[config.mk]
export PLATFORM = ihp-sg13g2
export DESIGN_NAME = decodificador_3a8_pulsos_flat
export DESIGN_NICKNAME = d
export VERILOG_FILES = /design/src/rtl/decod_pkg.sv /design/src/rtl/decodificador_3a8_pulsos_if.sv /design/src/rtl/decodificador_3a8.sv /design/src/rtl/decodificador_3a8_pulsos.sv /design/src/flat_wrapper.sv
export SDC_FILE = /design/constraint.sdc
export NUM_CORES = 1
export LEC_CHECK = 0
export ABC_AREA = 1
export BUFFER_PORTS_ARGS = -buffer_cell sg13g2_buf_2
export CELL_PAD_IN_SITES_DETAIL_PLACEMENT = 1
export CELL_PAD_IN_SITES_GLOBAL_PLACEMENT = 1
export CORE_MARGIN = 25
export CORE_UTILIZATION = 35
export CTS_BUF_LIST = sg13g2_buf_4 sg13g2_buf_8
export CTS_CLUSTER_DIAMETER = 50
export DETAILED_ROUTE_END_ITERATION = 7
export PLACE_DENSITY = 0.82
export SLEW_MARGIN = 20
export SYNTH_ARGS = -nofsm -noshare
export SYNTH_HDL_FRONTEND = slang
export SYNTH_SLANG_ARGS = --single-unit
export TNS_END_PERCENT = 10
[constraint.sdc]
create_clock -name clk -period 1.3 [get_ports clk]
set_input_delay 0.13 -clock clk [delete_from_list [all_inputs] [get_ports clk]]
set_output_delay 0.13 -clock clk [all_outputs]
set_load 0.005 [all_outputs]
[src/rtl/decod_pkg.sv]
// Shared definitions for the registered 3-to-8 pulse decoder:
// FSM state encoding and code/one-hot widths.
package decod_pkg;

  typedef enum logic {
    REPOSO = 1'b0,
    ACTIVO = 1'b1
  } estado_t;

  localparam int ANCHO_COD    = 3;
  localparam int ANCHO_ONEHOT = 8;

endpackage

[src/rtl/decodificador_3a8_pulsos_if.sv]
// Handshake/bus bundle for decodificador_3a8_pulsos.
// Optional parity signals exist only when DECOD_PARIDAD_EN is defined.
//
// Handshake: a code on e transfers on a rising edge exactly when
// e_valido && e_listo are both high in the preceding cycle. e_listo is
// combinational and never depends on e_valido; a producer may hold e_valido
// high and change e freely while e_listo is low without anything being taken.
//
// estado and codigo are read-only debug views of the FSM state and the
// latched code.
interface decodificador_3a8_pulsos_if;
  import decod_pkg::*;

  logic                    en;
  logic [ANCHO_COD-1:0]    e;
  logic                    e_valido;
  logic                    e_listo;
  logic [ANCHO_ONEHOT-1:0] s;
  logic                    s_valido;
  logic                    ocupado;
  estado_t                 estado;
  logic [ANCHO_COD-1:0]    codigo;
`ifdef DECOD_PARIDAD_EN
  logic                    e_par;
  logic                    err_par;
`endif

`ifdef DECOD_PARIDAD_EN
  modport master (
    output en, e, e_valido, e_par,
    input  e_listo, s, s_valido, ocupado, estado, codigo, err_par
  );
  modport slave (
    input  en, e, e_valido, e_par,
    output e_listo, s, s_valido, ocupado, estado, codigo, err_par
  );
`else
  modport master (
    output en, e, e_valido,
    input  e_listo, s, s_valido, ocupado, estado, codigo
  );
  modport slave (
    input  en, e, e_valido,
    output e_listo, s, s_valido, ocupado, estado, codigo
  );
`endif

endinterface

[src/rtl/decodificador_3a8.sv]
// Purely combinational 3-to-8 decoder; output is all zeros when en=0.
module decodificador_3a8
  import decod_pkg::*;
(
  input  logic                    en,
  input  logic [ANCHO_COD-1:0]    e,
  output logic [ANCHO_ONEHOT-1:0] s
);

  // One-hot of e when enabled, zero otherwise
  always_comb begin
    s = '0;
    if (en) s[e] = 1'b1;
  end

endmodule

[src/rtl/decodificador_3a8_pulsos.sv]
// Registered 3-to-8 decoder that holds each accepted code's one-hot line
// for ANCHO_PULSO cycles, with back-to-back reload on the final cycle.
// Optional even-parity checking on the input code: DECOD_PARIDAD_EN.
module decodificador_3a8_pulsos
  import decod_pkg::*;
#(
  parameter int ANCHO_PULSO = 4
) (
  input  logic clk,
  input  logic rst_n,
  decodificador_3a8_pulsos_if.slave bus
);

  localparam int CNT_W = $clog2(ANCHO_PULSO + 1);
  localparam logic [CNT_W-1:0] CNT_ULT = CNT_W'(ANCHO_PULSO - 1);

  estado_t                 r_estado;
  logic [CNT_W-1:0]        r_cnt;
  logic [ANCHO_COD-1:0]    r_cod;
  logic [ANCHO_ONEHOT-1:0] r_s;
  logic                    r_s_valido;
  logic                    r_ocupado;
`ifdef DECOD_PARIDAD_EN
  logic                    r_err_par;
`endif

  logic                    w_final;
  logic                    w_listo;
  logic                    w_acepta;
  logic                    w_par_ok;
  logic                    w_decoda;
  logic [ANCHO_ONEHOT-1:0] w_s_sig;

  // Final pulse cycle is the only point inside ACTIVO where a new code fits
  assign w_final  = (r_estado == ACTIVO) && (r_cnt == CNT_ULT);
  assign w_listo  = bus.en && ((r_estado == REPOSO) || w_final);
  assign w_acepta = bus.e_valido && w_listo;
`ifdef DECOD_PARIDAD_EN
  assign w_par_ok = ~(^{bus.e, bus.e_par});
`else
  assign w_par_ok = 1'b1;
`endif
  // A badly-parity code is consumed but never decoded
  assign w_decoda = w_acepta && w_par_ok;

  decodificador_3a8 u_dec (
    .en (w_decoda),
    .e  (bus.e),
    .s  (w_s_sig)
  );

  // FSM, pulse counter, code latch and registered outputs
  always_ff @(posedge clk or negedge rst_n) begin
    if (!rst_n) begin
      r_estado   <= REPOSO;
      r_cnt      <= '0;
      r_cod      <= '0;
      r_s        <= '0;
      r_s_valido <= 1'b0;
      r_ocupado  <= 1'b0;
`ifdef DECOD_PARIDAD_EN
      r_err_par  <= 1'b0;
`endif
    end else begin
`ifdef DECOD_PARIDAD_EN
      r_err_par <= w_acepta && !w_par_ok;
`endif
      case (r_estado)
        REPOSO: begin
          if (w_decoda) begin
            r_estado   <= ACTIVO;
            r_cnt      <= '0;
            r_cod      <= bus.e;
            r_s        <= w_s_sig;
            r_s_valido <= 1'b1;
            r_ocupado  <= 1'b1;
          end
        end
        ACTIVO: begin
          if (!bus.en || (w_final && !w_decoda)) begin
            // Abort or natural end of pulse; counter and code hold
            r_estado   <= REPOSO;
            r_s        <= '0;
            r_s_valido <= 1'b0;
            r_ocupado  <= 1'b0;
          end else if (w_decoda) begin
            // Reload on the final cycle: direct one-hot to one-hot switch
            r_cnt <= '0;
            r_cod <= bus.e;
            r_s   <= w_s_sig;
          end else begin
            r_cnt <= r_cnt + 1'b1;
          end
        end
        default: begin
          r_estado <= REPOSO;
        end
      endcase
    end
  end

  assign bus.e_listo  = w_listo;
  assign bus.s        = r_s;
  assign bus.s_valido = r_s_valido;
  assign bus.ocupado  = r_ocupado;
  assign bus.estado   = r_estado;
  assign bus.codigo   = r_cod;
`ifdef DECOD_PARIDAD_EN
  assign bus.err_par  = r_err_par;
`endif

endmodule
[src/flat_wrapper.sv]
// flat-port wrapper written by rule: the top's interface ports become plain ports
module decodificador_3a8_pulsos_flat import decod_pkg::*;
#(
  parameter int ANCHO_PULSO = 4
)
  (clk, rst_n, bus_en, bus_e, bus_e_valido, bus_e_listo, bus_s, bus_s_valido, bus_ocupado, bus_estado, bus_codigo);
  decodificador_3a8_pulsos_if bus_i ();
  input  logic clk;
  input  logic rst_n;
  input wire logic [$bits(bus_i.en)-1:0] bus_en;
  input wire logic [$bits(bus_i.e)-1:0] bus_e;
  input wire logic [$bits(bus_i.e_valido)-1:0] bus_e_valido;
  output wire logic [$bits(bus_i.e_listo)-1:0] bus_e_listo;
  output wire logic [$bits(bus_i.s)-1:0] bus_s;
  output wire logic [$bits(bus_i.s_valido)-1:0] bus_s_valido;
  output wire logic [$bits(bus_i.ocupado)-1:0] bus_ocupado;
  output wire logic [$bits(bus_i.estado)-1:0] bus_estado;
  output wire logic [$bits(bus_i.codigo)-1:0] bus_codigo;
  assign bus_i.en = bus_en;
  assign bus_i.e = bus_e;
  assign bus_i.e_valido = bus_e_valido;
  assign bus_e_listo = bus_i.e_listo;
  assign bus_s = bus_i.s;
  assign bus_s_valido = bus_i.s_valido;
  assign bus_ocupado = bus_i.ocupado;
  assign bus_estado = bus_i.estado;
  assign bus_codigo = bus_i.codigo;
  decodificador_3a8_pulsos #(.ANCHO_PULSO(ANCHO_PULSO)) u_core (.clk(clk), .rst_n(rst_n), .bus(bus_i));
endmodule
==> results of run 1 <==
==> worst max-delay path, cell delays in order (launching register included) <==
cell      delay (ns)
dfrbpq_1        0.19
inv_1           0.04
nand3_1         0.13
nor2_1          0.08
nor2_1          0.06
nor2_1          0.21
inv_1           0.14
nand2_1         0.07
nor2_1          0.04
==> sequential cells by signal (all words and copies together), names as in the netlist <==
name / count
u_core.bus.codigo: 3
u_core.bus.estado: 1
u_core.bus.s_valido: 1
u_core.r_cnt: 3
u_core.bus.s: 8
==> stage by stage <==
step | std cells | instance area [um2]
after floorplan | 95 | 1406
after global placement | 119 | 1611
after detailed placement | 119 | 1611
after CTS | 124 | 1684
after global routing | 124 | 1684
final | 124 | 1684
==> power groups by stage <==
stage | Sequential (mW) | Combinational (mW) | Clock (mW)
after detailed placement | 0.848 | 0.236 | 0
after CTS | 0.843 | 0.237 | 0.254
after global placement | 0.845 | 0.227 | 0
final | 0.842 | 0.229 | 0.249
after floorplan | 0.844 | 0.119 | 0
after global routing | 0.851 | 0.261 | 0.273
==> cells in the mapped netlist <==
cell / n
a21oi_2: 1
nand2_2: 1
a21oi_1: 6
nor2b_1: 2
nor2_1: 13
o21ai_1: 3
inv_1: 14
buf_4: 1
nor3_1: 4
nand2_1: 16
nand3_1: 16
dfrbpq_1: 16
buf_1: 2
==> layout make-up <==
cell class	instances	area [um2]
multi-input combinational	62	517.1
timing repair buffer	27	234.1
fill	290	2119
inverter	14	76.20
sequential	16	783.8
clock buffer	5	72.58
==> logic make-up (layout without fill, tap and decap cells) <==
group	after synthesis	in the layout	synth area share, %
flops	16	16	55.74
simple gates	52	52	29.94
buf+inv	17	46	7.484
compound gates	10	10	6.839
==> final timing paths <==
check / from / to / slack, ns / depth (start not counted)
hold reg to reg: u_core.bus.codigo[2]$_DFFE_PN0P_ / u_core.bus.codigo[2]$_DFFE_PN0P_ / 0.29 / 2
setup reg to reg: u_core.r_cnt[2]$_DFFE_PN0P_ / u_core.bus.s[2]$_DFF_PN0_ / 0.23 / 8
setup / recovery: u_core.r_cnt[2]$_DFFE_PN0P_ / u_core.bus.s[2]$_DFF_PN0_ / 0.23 / 8
hold / removal: bus_e[0] / u_core.bus.codigo[0]$_DFFE_PN0P_ / 0.15 / 3
max in group asynchronous: rst_n / u_core.bus.codigo[1]$_DFFE_PN0P_ / 0.90 / 2
min in group asynchronous: rst_n / u_core.bus.s[0]$_DFF_PN0_ / 0.36 / 2
==> layer usage <==
metal | wire length (um) | up-vias | part of all wire [%]
Metal5 | 0 | - | 0
Metal4 | 30 | 0 | 0.98
Metal3 | 1260 | 8 | 41
Metal2 | 1763 | 339 | 58
Metal1 | - | 377 | -
==> reports/metrics.yaml, run 1 <==
sta:
  whs_ns: 0.1467
  tightest_slew_ns: 0.2486
  setup_ws_ns: 0.2292
  fmax_mhz: 933.8
  maxSlewHeadroom_pct: 90.08
  setup_viol: 0
  layout_min_cycle_time_ns: 1.071
  skew_ns: 0.003575
  drv_fanout: 0
  fin_crit_sh_pct: 82.37
  hold_violations: 0
  finalMaxSlewViolations: 0
  rsz0062_at_grt: "no"
  finalSetupTns_ns: 0
route:
  totalWireLength_um: 3054
  viasPerCell: 5.839
  drt_first_pass_iters: 4
  wl_per_cell_um: 24.63
  drc: 0
  drt-initial-drc-count: 71
  vias: 724
  postRouteAntennaNets: 0
cts:
  cts-root-buf: "buf_4"
  cts_post_setup_buffers_inserted: 0
  cts_made_buffers: 5
  clk_latency_ns: 0.18
  holdBufCountCts: 0
  cts_max_path_buffers: 2
  cts_resized: 0
  cts_max_level: 2
  cts.clk_slew.worst_paths_ns: 0.04
  clkSinkCount: 16
  cts_tree: "done"
power:
  p_per_area_mw_per_mm2: 784.0
  p_sw_uw: 272.1
  ir_worst_vdd_v: 0.003327
  p_clk_share_pct: 18.9
  netSwitchingFraction_pct: 20.61
  p_total_mw: 1.320
  p_seq_share_pct: 63.8
  p_int_mw: 1.048
  leakagePower_nw: 125.5
  combPwrFrac_pct: 17.3
min_path:
  hold_class: "input pin to register"
global_route:
  grt_pass1_vias: 756
  antenna_found_initial: 0
  grt_util_metal4_pct: 0
  grt_use_metal2_pct: 9.613
  grt_usage_pct: 3.574
  busiest_layer: "Metal2"
  grt_util_metal3_pct: 5.213
  grt_max_degree: 9
  grt.overflow.total: 0
  grt_pass1_wl_um: 4687
die:
  fp.dieW_um: 113.4
  die_h_um: 113.4
  dieArea_mm2: 0.01286
  io_pins: 22
  core_mm2: 0.003803
  start_util_pct: 36.98
  tapCellCount: 0
  rows: 16
yosys:
  synth-seq-area-share_pct: 55.74
  synth_top_area_share_pct: 55.74
  yosys.area.top_type: "dfrbpq_1"
  ys_types: 13
  yosys_warnings: 1
  synth_fp_nets: 102
  synth.cell_area_mm2: 0.001406
  syn-mean-instance-area_um2: 14.80
  synth_area_leaders: "dfrbpq_1, nand3_1, nand2_1, nor2_1, inv_1"
  syn_inst: 95
  synth_seq_cells: 16
layout:
  mostFrequentLayoutCells: "buf_2, nand3_1, nand2_1, dfrbpq_1, inv_1"
  layout.nets: 133
  diodes: 0
  syn_to_final_growth_pct: 19.74
  final_common_cell: "buf_2"
  final_util_pct: 44.27
  layout-drive-gt1-share_pct: 22.58
placed_design:
  io_buffers: 21
  dpl.hpwl_um: 2526
  dpl_worst_slack_ns: 0.2364
  gp_congestion: 0.5053
worst_setup_path:
  cp.required_ns: 1.37
  critPathCaptureType: "register"
  worstSetupStartpointType: "register"
  path_max_fanout: 6
  crit_type: "register to register"
  worstPathArrival_ns: 1.14
job:
  cap_viol_max_count: 0
outcome:
  outcome: "finished, final reports clean"
(Power assumes the default switching activity.)
==> run 2, diff against run 1 <==
clock period = 1.04 ns   (was 1.3 ns; I/O delays follow)
==> reports/metrics.yaml, run 2 (same netlist as run 1, synthesis figures left out) <==
outcome:
  outcome: "finished, final reports clean"
die:
  core_mm2: 0.003803  # unchanged
  die_h_um: 113.4  # unchanged
  rows: 16  # unchanged
  fp.dieW_um: 113.4  # unchanged
  io_pins: 22  # unchanged
  dieArea_mm2: 0.01286  # unchanged
  start_util_pct: 36.98  # unchanged
  tapCellCount: 0  # unchanged
route:
  vias: 749  # +3.5%
  drt-initial-drc-count: 31  # -56%
  drt_first_pass_iters: 4  # unchanged
  totalWireLength_um: 3453  # +13%
  postRouteAntennaNets: 0  # unchanged
  viasPerCell: 5.548  # -5.0%
  drc: 0  # unchanged
  wl_per_cell_um: 25.58  # +3.9%
sta:
  setup_viol: 0  # unchanged
  layout_min_cycle_time_ns: 1.014  # -0.05688 ns
  hold_violations: 0  # unchanged
  tightest_slew_ns: 0.2439  # -0.004769 ns
  skew_ns: 0.0007362  # -0.002839 ns
  rsz0062_at_grt: "yes"
  maxSlewHeadroom_pct: 90.27  # +0.19 points
  fmax_mhz: 986.2  # +5.6%
  drv_fanout: 0  # unchanged
  setup_ws_ns: 0.02603  # -0.2031 ns
  fin_crit_sh_pct: 97.50  # +15 points
  finalMaxSlewViolations: 0  # unchanged
global_route:
  grt_pass1_vias: 755  # -0.13%
  grt_pass1_wl_um: 5047  # +7.7%
  antenna_found_initial: 0  # unchanged
  grt_max_degree: 9  # unchanged
  grt.overflow.total: 0  # unchanged
  grt_usage_pct: 3.811  # +0.24 points
job:
  cap_viol_max_count: 0  # unchanged
cts:
  cts_max_path_buffers: 2  # unchanged
  clk_latency_ns: 0.18  # about the same
  cts-root-buf: "buf_4"
  cts_tree: "done"
  cts_max_level: 2  # unchanged
  holdBufCountCts: 0  # unchanged
  cts.clk_slew.worst_paths_ns: 0.04  # about the same
  clkSinkCount: 16  # unchanged
  cts_made_buffers: 5  # unchanged
worst_setup_path:
  cp.required_ns: 1.10  # -0.27 ns
  reg2reg_slack_ns: 0.03  # -0.20 ns
  worstSetupStartpointType: "register"
  critPathCaptureType: "register"
  path_max_fanout: 8  # +2
  worstPathArrival_ns: 1.07  # -0.07 ns
  reg2reg_depth: 7  # -1
  crit_type: "register to register"
  r2r-end: "u_core.bus.codigo[1]$_DFFE_PN0P_"
  worstReg2RegStart: "u_core.r_cnt[2]$_DFFE_PN0P_"
layout:
  largest_reg_flops: 8  # unchanged
  n_fill_cell: 290  # unchanged
  design_area_mm2: 0.001831  # +8.7%
  final_common_cell: "buf_2"
  layout.nets: 144  # +8.3%
  layout-drive-gt1-share_pct: 29.63  # +7.0 points
  diodes: 0  # unchanged
  mostFrequentLayoutCells: "buf_2, nand3_1, buf_1, nand2_1, dfrbpq_1"
  syn_to_final_growth_pct: 30.19
placed_design:
  gp_congestion: 0.5083  # +0.59%
  io_buffers: 21  # unchanged
  dpl.hpwl_um: 2642  # +4.6%
  place_area_mm2: 0.001626  # +0.90%
  dpl_worst_slack_ns: 0.03856  # -0.1978 ns
power:
  leakagePower_nw: 116.5  # -7.2%
  p_per_area_mw_per_mm2: 949.8  # +21%
  ir_worst_vdd_v: 0.004537  # +36%
min_path:
  hold_class: "input pin to async pin"
## run 2: worst max-delay path by stage
| stage | end | cells after the start | from |
|---|---|---|---|
| floorplan | u_core.bus.s[1]$_DFF_PN0_ | 6 | u_core.r_cnt[0]$_DFFE_PN0P_ |
| global placement | u_core.bus.s[3]$_DFF_PN0_ | 6 | u_core.r_cnt[0]$_DFFE_PN0P_ |
| detailed placement | u_core.bus.s[6]$_DFF_PN0_ | 6 | u_core.r_cnt[0]$_DFFE_PN0P_ |
| CTS | u_core.bus.s[6]$_DFF_PN0_ | 7 | u_core.r_cnt[2]$_DFFE_PN0P_ |
| global route | u_core.bus.codigo[2]$_DFFE_PN0P_ | 6 | u_core.r_cnt[2]$_DFFE_PN0P_ |
| finish | u_core.bus.codigo[1]$_DFFE_PN0P_ | 7 | u_core.r_cnt[2]$_DFFE_PN0P_ |
## run 2: what timing repair did
action	in CTS	in global routing
pin swaps	1	3
resized for setup	0	14
endpoints found under the hold margin	0	0
setup buffers	0	10
endpoints found under the setup margin	1	11
## run 2: stage by stage
| stage | utilization (%) | cells | hold slack [ns] | TNS [ns] | total power [mW] |
|---|---|---|---|---|---|
| 3_5_place_dp | 42.75 | 120 | 0.2753 | 0 | 1.366 |
| 6_report | 48.14 | 135 | 0.08956 | 0 | 1.739 |
| 3_3_place_gp | 42.75 | 120 | 0.2705 | 0 | 1.342 |
| 2_1_floorplan | - | 95 | 0.1990 | 0 | 1.203 |
| 4_1_cts | 44.66 | 125 | 0.08706 | 0 | 1.681 |
| 5_1_grt | 48.14 | 135 | 0.07931 | -0.1576 | 1.832 |
## run 2: routing by layer
layer	wire (um)	GRT usage, %
Metal4	87	0.2253
Metal3	1329	5.357
Metal2	2035	10.29
Metal5	0	0
## run 2: layout make-up
class                   instances  area [um2]  share of cell area [%]
flip-flops and latches         16       787.5                   43.01
multi-input cells              62       538.9                   29.44
repair buffers                 38       346.6                   18.93
inverters                      14       85.28                   4.658
clock buffers                   5       72.58                   3.964
## run 2: worst max-delay path: stages (launching register included)
cell,delay [ns]
dfrbpq_1,0.18
inv_2,0.03
nand3_1,0.13
a21oi_2,0.17
nand2_2,0.16
buf_8,0.13
nand2_1,0.04
o21ai_1,0.05
## run 2: power by group
group	internal, mW	switching (mW)
Sequential	1.01	0.0457
Clock	0.176	0.135
Combinational	0.174	0.199
==> run 3, diff against run 2 <==
CORE_UTILIZATION = 36   (was 35)
PLACE_DENSITY = 0.84   (was 0.82)
REMOVE_ABC_BUFFERS = 1   (was default)
==> reports/metrics.yaml, run 3 (same netlist as run 1, synthesis figures left out) <==
worst_setup_path:
  worstReg2RegStart: "u_core.r_cnt[2]$_DFFE_PN0P_"
  crit_type: "register to register"
  worstSetupStartpointType: "register"
  reg2reg_depth: 7  # unchanged
  cp.required_ns: 1.10  # about the same
  reg2reg_slack_ns: 0.04  # +0.02 ns
  critPathCaptureType: "register"
  path_max_fanout: 8  # unchanged
  r2r-end: "u_core.bus.s[5]$_DFF_PN0_"
  worstPathArrival_ns: 1.06  # about the same
placed_design:
  dpl.hpwl_um: 2369  # -10%
  io_buffers: 21  # unchanged
  gp_congestion: 0.4914  # -3.3%
  dpl_worst_slack_ns: 0.07174  # +0.03317 ns
layout:
  diodes: 0  # unchanged
  final_util_pct: 46.41  # -1.7 points
  syn_to_final_growth_pct: 23.61
  layout-drive-gt1-share_pct: 26.56  # -3.1 points
  mostFrequentLayoutCells: "buf_2, nand3_1, nand2_1, dfrbpq_1"
  layout.nets: 137  # -4.9%
  final_common_cell: "buf_2"
  largest_reg_flops: 8  # unchanged
min_path:
  hold_class: "input pin to async pin"
sta:
  setup_ws_ns: 0.04253  # +0.01650 ns
  fmax_mhz: 1003  # +1.7%
  layout_min_cycle_time_ns: 0.9975  # -0.01650 ns
  setup_viol: 0  # unchanged
  tightest_slew_ns: 0.2415  # -0.002383 ns
  maxSlewHeadroom_pct: 90.37  # +0.095 points
  drv_fanout: 0  # unchanged
  skew_ns: 0.003815  # +0.003078 ns
  hold_violations: 0  # unchanged
  finalMaxSlewViolations: 0  # unchanged
  fin_crit_sh_pct: 95.91  # -1.6 points
  rsz0062_at_grt: "yes"
  finalSetupTns_ns: 0  # unchanged
power:
  leakagePower_nw: 117.4  # +0.76%
  p_int_mw: 1.332  # -2.0%
  p_clk_share_pct: 19.0  # +1.1 points
  netSwitchingFraction_pct: 20.72  # -1.1 points
  p_seq_share_pct: 63.0  # +2.3 points
  p_sw_uw: 348.1  # -8.3%
  p_per_area_mw_per_mm2: 966.7  # +1.8%
  ir_worst_vdd_v: 0.009642  # +110%
  combPwrFrac_pct: 18.0  # -3.4 points
die:
  dieArea_mm2: 0.01266  # -1.6%
  rows: 16  # unchanged
  die_h_um: 112.5  # -0.78%
  fp.dieW_um: 112.5  # -0.78%
  start_util_pct: 37.55  # +0.57 points
  io_pins: 22  # unchanged
  tapCellCount: 0  # unchanged
  core_mm2: 0.003745  # -1.5%
cts:
  cts_tree: "done"
  cts_max_path_buffers: 2  # unchanged
  cts_max_level: 2  # unchanged
  clkSinkCount: 16  # unchanged
  clk_latency_ns: 0.18  # about the same
  holdBufCountCts: 0  # unchanged
  cts-root-buf: "buf_4"
  cts.clk_slew.worst_paths_ns: 0.04  # about the same
  cts_made_buffers: 5  # unchanged
global_route:
  grt_usage_pct: 3.574  # -0.24 points
  grt_max_degree: 9  # unchanged
  grt.overflow.total: 0  # unchanged
  grt_util_metal3_pct: 5.053  # -0.30 points
  grt_use_metal2_pct: 9.829  # -0.46 points
  grt_util_metal4_pct: 0  # -0.23 points
  busiest_layer: "Metal2"
  grt_pass1_wl_um: 4680  # -7.3%
  antenna_found_initial: 0  # unchanged
  grt_pass1_vias: 719  # -4.8%
route:
  drt_first_pass_iters: 4  # unchanged
  drt-initial-drc-count: 28  # -9.7%
  drc: 0  # unchanged
  viasPerCell: 5.547  # about the same
  postRouteAntennaNets: 0  # unchanged
  vias: 710  # -5.2%
  totalWireLength_um: 3018  # -13%
  wl_per_cell_um: 23.58  # -7.8%
job:
  cap_viol_max_count: 0  # unchanged
outcome:
  outcome: "finished, final reports clean"
-- run 3: timing repair --
item                                    CTS  global route
setup buffers                             0             3
resized for setup                         0             6
endpoints found under the setup margin    0            12
endpoints found under the hold margin     0             0
-- run 3: power by group through the flow --
stage                     registers [mW]  clock network, mW  logic (mW)
after floorplan                     1.06                  0       0.138
after global placement              1.06                  0       0.284
after detailed placement            1.06                  0       0.295
after CTS                           1.05              0.330       0.297
after global routing                1.07              0.364       0.350
final                               1.06              0.319       0.303
-- run 3: per-layer routing --
layer   vias to the layer above  routed length, um  part of all wire [%]
Metal1                      384                  -                     -
Metal2                      318               1755                    58
Metal3                        8               1215                    40
Metal4                        0                 47                   1.6
Metal5                        -                  0                     0
-- run 3: cell type report --
cell class                 instances  area [um2]
clock buffer                       5       72.58
timing repair buffer              31       283.0
inverter                          14       78.02
multi-input combinational         62       517.1
fill                             285        2007
sequential                        16       787.5
-- run 3: worst max-delay path, cell delays in order (launching register included) --
cell,delay [ns]
dfrbpq_1,0.18
inv_1,0.03
nand3_1,0.14
a21oi_2,0.16
nand2_2,0.15
buf_8,0.12
nand2_1,0.04
a21oi_1,0.06
-- run 3: worst max path at each step --
stage / startpoint / endpoint / slack (ns) / depth (start not counted)
2_1_floorplan: u_core.r_cnt[0]$_DFFE_PN0P_ / u_core.bus.s[0]$_DFF_PN0_ / 0.07 / 6
3_3_place_gp: u_core.r_cnt[0]$_DFFE_PN0P_ / u_core.bus.s[1]$_DFF_PN0_ / 0.12 / 5
3_5_place_dp: u_core.r_cnt[0]$_DFFE_PN0P_ / u_core.bus.s[4]$_DFF_PN0_ / 0.07 / 6
4_1_cts: u_core.r_cnt[0]$_DFFE_PN0P_ / u_core.bus.s[4]$_DFF_PN0_ / 0.05 / 6
5_1_grt: u_core.r_cnt[2]$_DFFE_PN0P_ / u_core.bus.s[5]$_DFF_PN0_ / -0.06 / 7
6_report: u_core.r_cnt[2]$_DFFE_PN0P_ / u_core.bus.s[5]$_DFF_PN0_ / 0.04 / 7
-- run 3: stage by stage --
step                std cells  total power [mW]  cell area (um2)  hold WS, ns
detailed placement        120             1.355             1626       0.2739
global route              128             1.785             1738      0.08700
floorplan                  92             1.193             1377       0.1990
finish                    128             1.680             1738       0.1019
global placement          120             1.341             1626       0.2703
CTS                       125             1.678             1698      0.09707
